`src/rtl/fila_ctrl_if.sv`:
```
// Signal bundle between fila_ctrl, its two producers, its consumer and the fila queue.
// The slave modport is the controller's view; the master modport is the environment's view.
`timescale 1ns/1ps
interface fila_ctrl_if #(
  parameter int WIDTH = 8
);
  logic             req_a;
  logic [WIDTH-1:0] data_a;
  logic             ack_a;
  logic             req_b;
  logic [WIDTH-1:0] data_b;
  logic             ack_b;
  logic             pop_req;
  logic             pop_valid;
  logic [WIDTH-1:0] pop_data;
  logic [WIDTH-1:0] q_data_in;
  logic             q_enqueue;
  logic             q_dequeue;
  logic [WIDTH-1:0] q_data_out;
  logic [7:0]       q_len;
  logic [7:0]       stall_cnt;

  modport slave (
    input  req_a, data_a, req_b, data_b, pop_req, q_data_out, q_len,
    output ack_a, ack_b, pop_valid, pop_data, q_data_in, q_enqueue, q_dequeue, stall_cnt
  );

  modport master (
    output req_a, data_a, req_b, data_b, pop_req, q_data_out, q_len,
    input  ack_a, ack_b, pop_valid, pop_data, q_data_in, q_enqueue, q_dequeue, stall_cnt
  );
endinterface

```
`src/rtl/fila_ctrl.sv`:
```
// Round-robin scheduler (A -> B -> pop) in front of the fila queue; one queue command per slot.
// Optional FILA_CTRL_STATS_EN builds a saturating counter of IDLE cycles with pushes blocked by full.
`timescale 1ns/1ps
module fila_ctrl #(
  parameter int WIDTH = 8,
  parameter int DEPTH = 8
) (
  input logic       clk_10KHz,
  input logic       reset,
  fila_ctrl_if.slave bus
);
  typedef enum logic [1:0] {IDLE, SETTLE, CAPTURE} state_t;
  typedef enum logic [1:0] {SRC_A, SRC_B, SRC_P} src_t;

  localparam logic [7:0] DEPTH_Q = 8'(DEPTH);

  function automatic src_t rr_next(input src_t s);
    case (s)
      SRC_A:   return SRC_B;
      SRC_B:   return SRC_P;
      default: return SRC_A;
    endcase
  endfunction

  function automatic logic src_elig(input src_t s, input logic ea, input logic eb, input logic ep);
    case (s)
      SRC_A:   return ea;
      SRC_B:   return eb;
      default: return ep;
    endcase
  endfunction

  state_t           state, state_nx;
  src_t             rr_ptr, rr_ptr_nx;
  logic             is_pop, is_pop_nx;
  logic             ack_a, ack_a_nx, ack_b, ack_b_nx;
  logic             q_enq, q_enq_nx, q_deq, q_deq_nx;
  logic             pop_valid, pop_valid_nx;
  logic [WIDTH-1:0] q_data_in, q_data_in_nx;
  logic [WIDTH-1:0] pop_data, pop_data_nx;

  logic q_full, q_empty;
  logic elig_a, elig_b, elig_p;
  logic grant_vld;
  src_t grant, cand1, cand2;

  // q_len above DEPTH is treated as full as well.
  assign q_full  = (bus.q_len >= DEPTH_Q);
  assign q_empty = (bus.q_len == 8'd0);
  assign elig_a  = bus.req_a & ~q_full;
  assign elig_b  = bus.req_b & ~q_full;
  assign elig_p  = bus.pop_req & ~q_empty & ~pop_valid;

  // NOTE: every always_comb output gets a default first, so no path can infer a latch.
  always_comb begin
    grant_vld = 1'b0;
    grant     = rr_ptr;
    cand1     = rr_next(rr_ptr);
    cand2     = rr_next(cand1);
    if (src_elig(rr_ptr, elig_a, elig_b, elig_p)) begin
      grant_vld = 1'b1;
      grant     = rr_ptr;
    end else if (src_elig(cand1, elig_a, elig_b, elig_p)) begin
      grant_vld = 1'b1;
      grant     = cand1;
    end else if (src_elig(cand2, elig_a, elig_b, elig_p)) begin
      grant_vld = 1'b1;
      grant     = cand2;
    end
  end

  always_comb begin
    state_nx     = state;
    rr_ptr_nx    = rr_ptr;
    is_pop_nx    = is_pop;
    ack_a_nx     = 1'b0;
    ack_b_nx     = 1'b0;
    q_enq_nx     = 1'b0;
    q_deq_nx     = 1'b0;
    pop_valid_nx = 1'b0;
    q_data_in_nx = q_data_in;
    pop_data_nx  = pop_data;
    case (state)
      IDLE: begin
        if (grant_vld) begin
          state_nx  = SETTLE;
          rr_ptr_nx = rr_next(grant);
          is_pop_nx = (grant == SRC_P);
          case (grant)
            SRC_A: begin
              q_enq_nx     = 1'b1;
              ack_a_nx     = 1'b1;
              q_data_in_nx = bus.data_a;
            end
            SRC_B: begin
              q_enq_nx     = 1'b1;
              ack_b_nx     = 1'b1;
              q_data_in_nx = bus.data_b;
            end
            default: q_deq_nx = 1'b1;
          endcase
        end
      end
      // One idle slot lets q_len absorb the last command before the next grant.
      SETTLE:  state_nx = is_pop ? CAPTURE : IDLE;
      CAPTURE: begin
        state_nx     = IDLE;
        pop_valid_nx = 1'b1;
        pop_data_nx  = bus.q_data_out;
      end
      default: state_nx = IDLE;
    endcase
  end

  // NOTE: state registers use non-blocking assignments so every flop samples pre-edge values.
  always_ff @(posedge clk_10KHz or posedge reset) begin
    if (reset) begin
      state     <= IDLE;
      rr_ptr    <= SRC_A;
      is_pop    <= 1'b0;
      ack_a     <= 1'b0;
      ack_b     <= 1'b0;
      q_enq     <= 1'b0;
      q_deq     <= 1'b0;
      pop_valid <= 1'b0;
      q_data_in <= '0;
      pop_data  <= '0;
    end else begin
      state     <= state_nx;
      rr_ptr    <= rr_ptr_nx;
      is_pop    <= is_pop_nx;
      ack_a     <= ack_a_nx;
      ack_b     <= ack_b_nx;
      q_enq     <= q_enq_nx;
      q_deq     <= q_deq_nx;
      pop_valid <= pop_valid_nx;
      q_data_in <= q_data_in_nx;
      pop_data  <= pop_data_nx;
    end
  end

  assign bus.ack_a     = ack_a;
  assign bus.ack_b     = ack_b;
  assign bus.q_enqueue = q_enq;
  assign bus.q_dequeue = q_deq;
  assign bus.pop_valid = pop_valid;
  assign bus.q_data_in = q_data_in;
  assign bus.pop_data  = pop_data;

`ifdef FILA_CTRL_STATS_EN
  logic [7:0] stall_cnt;

  always_ff @(posedge clk_10KHz or posedge reset) begin
    if (reset) begin
      stall_cnt <= 8'd0;
    end else if ((state == IDLE) && (bus.req_a | bus.req_b) && q_full && (stall_cnt != 8'hFF)) begin
      stall_cnt <= stall_cnt + 8'd1;
    end
  end

  assign bus.stall_cnt = stall_cnt;
`else
  assign bus.stall_cnt = 8'd0;
`endif
endmodule

```
`src/flat_wrapper.sv`:
```
// flat-port wrapper written by rule: the top's interface ports become plain ports
module fila_ctrl_flat 
#(
  parameter int WIDTH = 8,
  parameter int DEPTH = 8
)
  (clk_10KHz, reset, bus_req_a, bus_data_a, bus_req_b, bus_data_b, bus_pop_req, bus_q_data_out, bus_q_len, bus_ack_a, bus_ack_b, bus_pop_valid, bus_pop_data, bus_q_data_in, bus_q_enqueue, bus_q_dequeue, bus_stall_cnt);
  fila_ctrl_if #(.WIDTH(WIDTH)) bus_i ();
  input logic clk_10KHz;
  input logic reset;
  input wire logic [$bits(bus_i.req_a)-1:0] bus_req_a;
  input wire logic [$bits(bus_i.data_a)-1:0] bus_data_a;
  input wire logic [$bits(bus_i.req_b)-1:0] bus_req_b;
  input wire logic [$bits(bus_i.data_b)-1:0] bus_data_b;
  input wire logic [$bits(bus_i.pop_req)-1:0] bus_pop_req;
  input wire logic [$bits(bus_i.q_data_out)-1:0] bus_q_data_out;
  input wire logic [$bits(bus_i.q_len)-1:0] bus_q_len;
  output wire logic [$bits(bus_i.ack_a)-1:0] bus_ack_a;
  output wire logic [$bits(bus_i.ack_b)-1:0] bus_ack_b;
  output wire logic [$bits(bus_i.pop_valid)-1:0] bus_pop_valid;
  output wire logic [$bits(bus_i.pop_data)-1:0] bus_pop_data;
  output wire logic [$bits(bus_i.q_data_in)-1:0] bus_q_data_in;
  output wire logic [$bits(bus_i.q_enqueue)-1:0] bus_q_enqueue;
  output wire logic [$bits(bus_i.q_dequeue)-1:0] bus_q_dequeue;
  output wire logic [$bits(bus_i.stall_cnt)-1:0] bus_stall_cnt;
  assign bus_i.req_a = bus_req_a;
  assign bus_i.data_a = bus_data_a;
  assign bus_i.req_b = bus_req_b;
  assign bus_i.data_b = bus_data_b;
  assign bus_i.pop_req = bus_pop_req;
  assign bus_i.q_data_out = bus_q_data_out;
  assign bus_i.q_len = bus_q_len;
  assign bus_ack_a = bus_i.ack_a;
  assign bus_ack_b = bus_i.ack_b;
  assign bus_pop_valid = bus_i.pop_valid;
  assign bus_pop_data = bus_i.pop_data;
  assign bus_q_data_in = bus_i.q_data_in;
  assign bus_q_enqueue = bus_i.q_enqueue;
  assign bus_q_dequeue = bus_i.q_dequeue;
  assign bus_stall_cnt = bus_i.stall_cnt;
  fila_ctrl #(.WIDTH(WIDTH), .DEPTH(DEPTH)) u_core (.clk_10KHz(clk_10KHz), .reset(reset), .bus(bus_i));
endmodule
```
`config.mk`:
```
export PLATFORM = ihp-sg13g2
export DESIGN_NAME = fila_ctrl_flat
export DESIGN_NICKNAME = d
export VERILOG_FILES = /design/src/rtl/fila_ctrl_if.sv /design/src/rtl/fila_ctrl.sv /design/src/flat_wrapper.sv
export SDC_FILE = /design/constraint.sdc
export NUM_CORES = 1
export LEC_CHECK = 0
export ABC_AREA = 1
export BUFFER_PORTS_ARGS = -buffer_cell sg13g2_buf_4
export CORE_MARGIN = 35
export CORE_UTILIZATION = 25
export CTS_CLUSTER_SIZE = 4
export DETAILED_ROUTE_END_ITERATION = 12
export PLACE_DENSITY = 0.52
export SYNTH_ARGS = -nofsm -noshare
export SYNTH_HDL_FRONTEND = slang
export SYNTH_SLANG_ARGS = --single-unit
```
`constraint.sdc`:
```
create_clock -name clk_10KHz -period 2.55 [get_ports clk_10KHz]
set_input_delay 0.255 -clock clk_10KHz [delete_from_list [all_inputs] [get_ports clk_10KHz]]
set_output_delay 0.255 -clock clk_10KHz [all_outputs]
set_load 0.02 [all_outputs]
```
==> results of run 1 <==
## per-stage QoR
| step | area (sq um) | power, W | util (%) |
|---|---|---|---|
| 6_report | 3470 | 0.00171 | 36.6 |
| 5_1_grt | 3470 | 0.00182 | 36.6 |
| 4_1_cts | 3470 | 0.00173 | 36.6 |
| 3_5_place_dp | 3390 | 0.00157 | 35.8 |
| 3_3_place_gp | 3390 | 0.00157 | 35.8 |
| 2_1_floorplan | 2570 | 0.00126 | - |
## kinds of logic (layout without fill, tap and decap cells)
group,after synthesis,in the layout
simple gates,93,93
buf+inv,34,98
flops,26,26
compound gates,13,13
mux,8,8
other cells,1,8
## flip-flops by register name, summed over array words and instances (netlist names)
register              cells
u_core.state              2
u_core.bus.ack_b          1
u_core.is_pop             1
u_core.bus.q_enqueue      1
u_core.bus.q_dequeue      1
u_core.bus.pop_data       8
u_core.bus.ack_a          1
u_core.bus.pop_valid      1
u_core.rr_ptr             2
u_core.bus.q_data_in      8
## final timing paths
kind,startpoint,to,slack [ns],depth (start not counted)
max in group asynchronous,reset,u_core.bus.pop_data[5],1.74,4
worst min register to register,u_core.state[1],u_core.state[1],0.26,1
worst min-delay path,bus_q_data_out[1],u_core.bus.pop_data[1],0.25,2
min in group asynchronous,reset,u_core.bus.pop_data[1],0.29,2
worst max-delay path,u_core.rr_ptr[1],u_core.bus.q_data_in[2],1.04,12
worst max register to register,u_core.rr_ptr[1],u_core.bus.q_data_in[2],1.04,12
## cells in the final DEF (no fill, tap or decap)
| master | synthesis | layout |
|---|---|---|
| inv_1 | 24 | 26 |
| dfrbpq_1 | 26 | 26 |
| nor2b_2 | 1 | 1 |
| nand4_1 | 3 | 3 |
| a21oi_2 | 1 | 1 |
| nor3_1 | 6 | 6 |
| o21ai_1 | 4 | 4 |
| nand2b_1 | 1 | 1 |
| buf_1 | 9 | 10 |
| nor2_1 | 18 | 18 |
| mux2_1 | 8 | 8 |
| nor2b_1 | 1 | 1 |
| nor2_2 | 4 | 4 |
| nor3_2 | 1 | 1 |
| tielo | 1 | 8 |
| nand2_1 | 47 | 47 |
| a21oi_1 | 8 | 8 |
| buf_4 | 1 | 62 |
| nand2_2 | 5 | 5 |
| nand3_1 | 6 | 6 |
## power by group through the flow
| stage | Clock [W] | Combinational (W) | Sequential, W |
|---|---|---|---|
| 2_1_floorplan | 0 | 0.000308 | 0.000948 |
| 3_3_place_gp | 0 | 0.000690 | 0.000878 |
| 3_5_place_dp | 0 | 0.000690 | 0.000877 |
| 4_1_cts | 0.000168 | 0.000693 | 0.000871 |
| 5_1_grt | 0.000185 | 0.000756 | 0.000883 |
| 6_report | 0.000162 | 0.000677 | 0.000869 |
## worst reg2reg max path: stages (launching register included)
cell,delay (ns)
dfrbpq_1,0.24
nor2_1,0.17
nand4_1,0.22
inv_1,0.06
nor2_1,0.05
nand2_1,0.05
nand2_1,0.07
a21oi_2,0.11
nand2_2,0.10
buf_1,0.16
nor2_1,0.09
nand2_1,0.06
nand2_1,0.03
## metal layers
metal / share of wire (%) / vias up
Metal4: 1.2 / 0
Metal2: 48 / 533
Metal3: 51 / 13
Metal5: 0 / -
Metal1: - / 695
## area by class of cell
| class | count | area, sq um |
|---|---|---|
| Fill cell | 613 | 6010 |
| Multi-Input combinational cell | 114 | 1030 |
| Clock buffer | 5 | 72.6 |
| Tie cell | 8 | 58.1 |
| Timing Repair Buffer | 67 | 900 |
| Clock inverter | 2 | 10.9 |
| Inverter | 24 | 131 |
| Sequential cell | 26 | 1270 |
==> flow_metrics.py, run 1 <==
metrics = {
    "cts": {
        "cts-hold-fix-buffers": 0,
        "cts_tree": "built",
        "root_buffer": "buf_4",
        "clock_path_buffers": 2,
        "clock_latency_ns": 0.19,
        "ctsResizeCount": 0,
        "clkTransAtPathRegs_ns": 0.05,
        "htreeDepth": 2,
        "cts_buffers": 5,
        "cts.sinks": 26,
        "postCtsSetupBuffers": 0,
    },
    "yosys": {
        "syn_area_per_cell_sq_um": 14.4,
        "synth_area_leader_cell": "dfrbpq_1",
        "ys_seq_area_share_pct": 50.6,
        "ys_types": 20,
        "ys.flop_type": "dfrbpq_1",
        "synthCells": 175,
        "netlist_area_sq_mm": 0.00252,
        "yosysMostFrequentCell": "nand2_1",
        "synth_compound_area_share_pct": 4.90,
        "synth_top_area_share_pct": 50.6,
        "yosys-mux-area-fraction_pct": 5.76,
        "synth_xor_area_share_pct": 0,
        "synth_common_cells": "nand2_1 (47), dfrbpq_1 (26), inv_1 (24), nor2_1 (18), buf_1 (9)",
        "synth-simple-area-share_pct": 30.1,
        "synth_area_leaders": "dfrbpq_1 (51%), nand2_1 (14%), mux2_1 (5.8%), inv_1 (5.2%), nor2_1 (5.2%)",
        "synth_seq_cells": 26,
        "synth_comb_area_leader": "simple AND/OR/NAND/NOR gates",
        "yosysWarningCount": 1,
    },
    "power_and_ir_drop": {
        "cellLeakagePower_nw": 397,
        "p_seq_share_pct": 50.9,
        "p_int_w": 0.00120,
        "p_clk_share_pct": 9.5,
        "powerDensity_mw_per_mm2": 492,
        "net-switching-power_w": 0.000511,
        "switching_share_pct": 29.9,
        "vdd_drop_max_mv": 3.71,
        "power.combinational.fraction_pct": 39.6,
    },
    "job": {
        "cap_violations": 0,
    },
    "worst_setup_path": {
        "crit_path_start_kind": "flip-flop",
        "crit_family": "simple AND/OR/NAND/NOR gates",
        "required_ns": 2.63,
        "path_class": "reg -> reg",
        "cpMostUsedCell": "nand2_1",
        "worstSetupEndpointType": "flip-flop",
        "cp_slowest_stage_delay_ns": 0.24,
        "worstPathMaxFanout": 8,
        "slowest_stage": "dfrbpq_1",
        "crit_arrival_ns": 1.59,
        "path_buf_inv": 2,
        "cp_cell_sequence": "nor2_1, nand4_1, inv_1, nor2_1, nand2_1, nand2_1, a21oi_2, nand2_2, buf_1, nor2_1, nand2_1, nand2_1",
    },
    "place": {
        "place_congestion": 0.535,
        "hpwl_microns": 5560,
        "dp_slack_ns": 0.924,
        "dp_cells": 239,
        "io_buffers": 57,
    },
    "route": {
        "antenna_left": 0,
        "wl_metal4_microns": 75,
        "route.detailed.drc": 0,
        "wl_microns": 6520,
        "wl_metal2_microns": 3100,
        "dr.pass1.iters": 4,
        "wl_metal3_microns": 3340,
        "dr_total_vias": 1241,
        "drt_iter0_markers": 40,
        "wl_per_cell_microns": 26.5,
        "vias_per_cell": 5.04,
    },
    "finish": {
        "finalNetCount": 283,
        "stdcell_count": 246,
        "diodes": 0,
        "area_growth_pct": 37.9,
        "drive_gt1_share_pct": 30.1,
    },
    "timing": {
        "worst_slack_ns": 1.04,
        "fin_hold_ws_ns": 0.254,
        "setup_viol": 0,
        "rsz0062_at_grt": "false",
        "fin_crit_sh_pct": 59.2,
        "finalMaxSlewViolations": 0,
        "drv_fanout": 0,
        "min_period_ns": 1.51,
        "finalHoldViolCount": 0,
        "tightest_slew_ns": 0.229,
        "tns_ns": 0,
        "slew-limit-headroom_pct": 90.9,
        "max_freq_mhz": 662,
        "finClkSkew_ns": 0.00384,
    },
    "outcome": {
        "status": "finished, final reports clean",
    },
    "die": {
        "rows": 25,
        "die_w_microns": 170,
        "die-area_sq_mm": 0.0290,
        "fp.dieH_microns": 170,
        "core_region_area_sq_mm": 0.00948,
        "io_pins": 66,
        "taps": 0,
        "initial_utilization_pct": 26.6,
    },
    "global_route": {
        "grt_max_degree": 9,
        "antenna_found_initial": 0,
        "grt_use_metal4_pct": 0,
        "gr-total-overflow": 0,
        "grt_pass1_wl_microns": 9510,
        "grt.busiest_layer": "Metal2",
        "grt_use_metal3_pct": 5.69,
        "use_metal2_pct": 6.67,
        "grt_pass1_vias": 1327,
        "grt_usage_pct": 3.07,
    },
    "hold_path": {
        "holdCritPathClass": "in -> reg",
    },
}
(Power assumes the default switching activity.)
==> inputs of run 2 (changes only) <==
Clock period 2.55 ns to 1.4 ns, I/O delays scaled along.
==> flow_metrics.py, run 2 (same netlist as run 1, synthesis figures left out) <==
metrics = {
    "outcome": {
        "status": "finished, final reports clean",
    },
    "die": {
        "core_region_area_sq_mm": 0.00948,
        "rows": 25,
        "die_w_microns": 170,
        "taps": 0,
        "io_pins": 66,
        "fp.dieH_microns": 170,
        "initial_utilization_pct": 26.6,
        "die-area_sq_mm": 0.0290,
    },
    "finish": {
        "layout_commonest_cell": "buf_4",
        "stdcell_area_sq_mm": 0.00364,
        "diodes": 0,
        "post-route-util_pct": 38.4,
        "most-common-layout-cells": "buf_4 (63), nand2_1 (47), inv_1 (26)",
        "area_growth_pct": 44.6,
        "stdcell_count": 263,
        "drive_gt1_share_pct": 34.6,
        "fillers": 630,
        "reg_top3": "u_core.bus.pop_data x8, u_core.bus.q_data_in x8",
        "finalNetCount": 300,
    },
    "route": {
        "antenna_left": 0,
        "dr_total_vias": 1274,
        "dr.pass1.iters": 4,
        "route.detailed.drc": 0,
        "wl_microns": 6440,
        "drt_iter0_markers": 29,
        "wl_per_cell_microns": 24.5,
        "vias_per_cell": 4.84,
    },
    "cts": {
        "clkTransAtPathRegs_ns": 0.05,
        "cts_tree": "built",
        "htreeDepth": 2,
        "root_buffer": "buf_4",
        "cts_buffers": 5,
        "clock_latency_ns": 0.19,
        "clock_path_buffers": 2,
        "cts.sinks": 26,
    },
    "worst_setup_path": {
        "r2r-end": "u_core.bus.q_data_in[0]",
        "crit_family": "simple AND/OR/NAND/NOR gates",
        "crit_arrival_ns": 1.37,
        "cpMostUsedCell": "nand2_1",
        "worstPathMaxFanout": 5,
        "path_buf_inv": 4,
        "r2r_setup_slack_ns": 0.11,
        "worstSetupEndpointType": "flip-flop",
        "r2r_start": "u_core.rr_ptr[1]",
        "cp_cell_sequence": "nor2_2, nand4_1, buf_2, inv_1, nor2_1, nand2_1, nand2_1, a21oi_2, buf_2, nand2_2, buf_2, nand2_1, nand2_1, nand2_1",
        "r2r_cells": 14,
        "slowest_stage": "dfrbpq_2",
        "startpoint": "u_core.rr_ptr[1]",
        "cp_slowest_stage_delay_ns": 0.21,
        "path_class": "reg -> reg",
        "required_ns": 1.48,
        "crit_path_start_kind": "flip-flop",
    },
    "timing": {
        "tightest_slew_ns": 0.233,
        "min_period_ns": 1.29,
        "setup_viol": 0,
        "finalHoldViolCount": 0,
        "drv_fanout": 0,
        "slew-limit-headroom_pct": 90.7,
        "finClkSkew_ns": 0.000790,
        "max_freq_mhz": 775,
        "fin_crit_sh_pct": 92.2,
        "worst_slack_ns": 0.109,
        "finalMaxSlewViolations": 0,
    },
    "place": {
        "dp_cells": 253,
        "io_buffers": 57,
        "place_congestion": 0.539,
        "dp_slack_ns": -0.0188,
        "hpwl_microns": 5580,
        "dpl_cell_area_sq_mm": 0.00351,
    },
    "hold_path": {
        "min_to": "u_core.bus.pop_data[3]",
        "hold_start": "bus_q_data_out[3]",
        "hold_path_depth": 2,
        "holdCritPathClass": "in -> reg",
    },
    "global_route": {
        "grt_pass1_vias": 1374,
        "grt_max_degree": 9,
        "gr-total-overflow": 0,
        "grt_usage_pct": 3.00,
        "grt_pass1_wl_microns": 9290,
        "antenna_found_initial": 0,
    },
    "power_and_ir_drop": {
        "cellLeakagePower_nw": 385,
        "powerDensity_mw_per_mm2": 889,
        "vdd_drop_max_mv": 10.0,
        "finalPower_w": 0.00324,
    },
    "job": {
        "cap_violations": 0,
    },
}
-- run 2: worst register-to-register path, stage by stage (launching register included) --
cell and delay (ns):
dfrbpq_2 0.21, nor2_2 0.07, nand4_1 0.11, buf_2 0.12, inv_1 0.03, nor2_1 0.04, nand2_1 0.05, nand2_1 0.06
a21oi_2 0.10, buf_2 0.10, nand2_2 0.05, buf_2 0.10, nand2_1 0.04, nand2_1 0.05, nand2_1 0.04
-- run 2: timing repair --
action / CTS / global route
endpoints found under the setup margin: 0 / 11
hold buffers: 0 / 0
gates resized for setup: 0 / 5
setup buffers: 0 / 3
-- run 2: worst max path at each step --
stage | slack, ns | endpoint | depth (start not counted)
finish | 0.11 | u_core.bus.q_data_in[0] | 14
detailed placement | -0.02 | u_core.bus.q_data_in[2] | 13
floorplan | 0.16 | u_core.bus.q_data_in[0] | 12
global placement | -0.02 | u_core.bus.q_data_in[0] | 14
CTS | 0.02 | u_core.bus.q_data_in[4] | 12
global route | -0.007 | u_core.bus.q_data_in[3] | 14
-- run 2: routing by layer --
layer | vias to the layer above | track usage (%) | wire (microns)
Metal1 | 728 | - | -
Metal2 | 538 | 6.45 | 3120
Metal3 | 8 | 5.63 | 3300
Metal4 | 0 | 0 | 20
Metal5 | - | 0 | 0
-- run 2: where the power goes --
group          total (W)  switching [W]  internal (W)
Sequential       0.00159       0.000109       0.00148
Combinational    0.00136       0.000686      0.000670
Clock           0.000292       0.000155      0.000136
-- run 2: through the flow --
step	TNS [ns]	hold slack, ns
floorplan	0	0.235
global placement	-0.0303	0.246
detailed placement	-0.0886	0.247
CTS	0	0.130
global route	-0.00944	0.125
finish	0	0.137
-- run 2: area by class of cell --
| type | count | area (sq um) | area share [%] |
|---|---|---|---|
| Inverter | 24 | 131 | 3.59 |
| Clock buffer | 5 | 72.6 | 1.99 |
| Clock inverter | 2 | 10.9 | 0.299 |
| Timing Repair Buffer | 84 | 1050 | 28.8 |
| Multi-Input combinational cell | 114 | 1040 | 28.6 |
| Sequential cell | 26 | 1280 | 35.1 |
| Tie cell | 8 | 58.1 | 1.59 |
==> inputs of run 3 (changes only) <==
Settings changed: CTS_CLUSTER_SIZE 4 to not set, SETUP_SLACK_MARGIN set to 0.3.
==> flow_metrics.py, run 3 (same netlist as run 1, synthesis figures left out) <==
metrics = {
    "cts": {
        "cts-hold-fix-buffers": 0,
        "cts_tree": "built",
        "root_buffer": "buf_4",
        "clkTransAtPathRegs_ns": 0.05,
        "cts.sinks": 26,
        "clock_path_buffers": 2,
        "htreeDepth": 2,
        "clock_latency_ns": 0.20,
        "cts_buffers": 5,
    },
    "finish": {
        "stdcell_area_sq_mm": 0.00385,
        "most-common-layout-cells": "buf_4 (63), nand2_1 (37), inv_1 (25)",
        "post-route-util_pct": 40.6,
        "drive_gt1_share_pct": 42.5,
        "layout_commonest_cell": "buf_4",
        "area_growth_pct": 52.8,
        "diodes": 0,
        "reg_top3": "u_core.bus.pop_data x8, u_core.bus.q_data_in x8",
        "finalNetCount": 305,
    },
    "worst_setup_path": {
        "required_ns": 1.48,
        "crit_family": "simple AND/OR/NAND/NOR gates",
        "path_class": "reg -> reg",
        "slowest_stage": "dfrbpq_2",
        "cp_cell_sequence": "nor2_2, nand4_1, inv_1, nor2_2, nand2_2, nand2_2, a21oi_2, nand2_2, buf_8, buf_8, nand2_2, nand2_1",
        "cp_slowest_stage_delay_ns": 0.22,
        "r2r_cells": 12,
        "worstSetupEndpointType": "flip-flop",
        "cpMostUsedCell": "nand2_2",
        "worstPathMaxFanout": 8,
        "critical_path_depth": 12,
        "crit_arrival_ns": 1.35,
        "crit_path_start_kind": "flip-flop",
        "path_buf_inv": 3,
    },
    "place": {
        "hpwl_microns": 5640,
        "place_congestion": 0.531,
        "io_buffers": 57,
        "dp_slack_ns": 0.0128,
        "dpl_cell_area_sq_mm": 0.00353,
    },
    "die": {
        "core_region_area_sq_mm": 0.00948,
        "die_w_microns": 170,
        "taps": 0,
        "fp.dieH_microns": 170,
        "io_pins": 66,
        "initial_utilization_pct": 26.6,
        "rows": 25,
        "die-area_sq_mm": 0.0290,
    },
    "timing": {
        "finClkSkew_ns": 0.00781,
        "drv_fanout": 0,
        "finalHoldViolCount": 0,
        "slew-limit-headroom_pct": 90.9,
        "finalMaxSlewViolations": 0,
        "tns_ns": 0,
        "worst_slack_ns": 0.128,
        "setup_viol": 0,
        "fin_crit_sh_pct": 90.9,
        "max_freq_mhz": 786,
        "tightest_slew_ns": 0.229,
        "rsz0062_at_grt": "true",
        "min_period_ns": 1.27,
    },
    "route": {
        "wl_microns": 6880,
        "vias_per_cell": 4.80,
        "dr.pass1.iters": 4,
        "drt_iter0_markers": 34,
        "dr_total_vias": 1286,
        "route.detailed.drc": 0,
        "antenna_left": 0,
        "wl_per_cell_microns": 25.7,
    },
    "hold_path": {
        "holdCritPathClass": "in -> reg",
        "hold_path_depth": 2,
    },
    "power_and_ir_drop": {
        "powerDensity_mw_per_mm2": 910,
        "vdd_drop_max_mv": 8.60,
        "cellLeakagePower_nw": 374,
    },
    "job": {
        "cap_violations": 0,
    },
    "global_route": {
        "antenna_found_initial": 0,
        "grt_usage_pct": 3.17,
        "grt_pass1_wl_microns": 9940,
        "grt_pass1_vias": 1393,
        "grt_max_degree": 9,
        "gr-total-overflow": 0,
    },
    "outcome": {
        "status": "finished, final reports clean",
    },
}
-- run 3: cell count changes in the layout (fill, tap and decap cells not counted) --
cell,delta
nand2_2,+10
nor2b_2,+1
buf_1,+6
nor2_1,-12
inv_2,+1
nor2_2,+12
buf_2,-7
inv_1,-1
nand2_1,-10
buf_8,+6
nor2b_1,-1
-- run 3: stage by stage --
stage | total power [W] | hold slack, ns | instances
floorplan | 0.00229 | 0.235 | 182
finish | 0.00350 | 0.140 | 268
CTS | 0.00346 | 0.133 | 263
global placement | 0.00297 | 0.246 | 251
global route | 0.00373 | 0.123 | 268
detailed placement | 0.00297 | 0.249 | 251
-- run 3: final cells by class --
| cell class | count | area [sq um] |
|---|---|---|
| Fill cell | 617 | 5630 |
| Sequential cell | 26 | 1280 |
| Timing Repair Buffer | 89 | 1170 |
| Multi-Input combinational cell | 114 | 1120 |
| Inverter | 24 | 132 |
| Clock buffer | 5 | 72.6 |
| Tie cell | 8 | 58.1 |
| Clock inverter | 2 | 10.9 |
-- run 3: layer usage --
metal / share of wire [%] / wire (microns) / track usage [%] / up-vias
Metal1: - / - / - / 734
Metal2: 49 / 3340 / 7.00 / 539
Metal3: 50 / 3430 / 5.79 / 13
Metal4: 1.6 / 109 / 0 / 0
Metal5: 0 / 0 / 0 / -
-- run 3: final timing paths --
path | from | to | slack, ns
worst min-delay path | bus_q_data_out[0] | u_core.bus.pop_data[0] | 0.14
worst max register to register | u_core.rr_ptr[1] | u_core.bus.q_data_in[3] | 0.13
min in group asynchronous | reset | u_core.bus.ack_a | 0.27
max in group asynchronous | reset | u_core.bus.q_data_in[4] | 0.84
worst min register to register | u_core.state[1] | u_core.state[1] | 0.26
worst max-delay path | u_core.rr_ptr[1] | u_core.bus.q_data_in[3] | 0.13
-- run 3: worst register-to-register path, stage by stage (launching register included) --
cell      delay (ns)
dfrbpq_2        0.22
nor2_2          0.07
nand4_1         0.19
inv_1           0.08
nor2_2          0.05
nand2_2         0.04
nand2_2         0.04
a21oi_2         0.10
nand2_2         0.11
buf_8           0.11
buf_8           0.08
nand2_2         0.03
nand2_1         0.04
-- run 3: power by group --
group	internal, W	switching (W)
clock	0.000137	0.000162
combinational	0.000822	0.000795
sequential	0.00148	0.000108
-- run 3: timing repair --
| action | 4_1_cts | 5_1_grt |
|---|---|---|
| gates resized for setup | 26 | 12 |
| setup buffers | 5 | 5 |
| endpoints found under the setup margin | 15 | 16 |
| pin swaps | 15 | 13 |
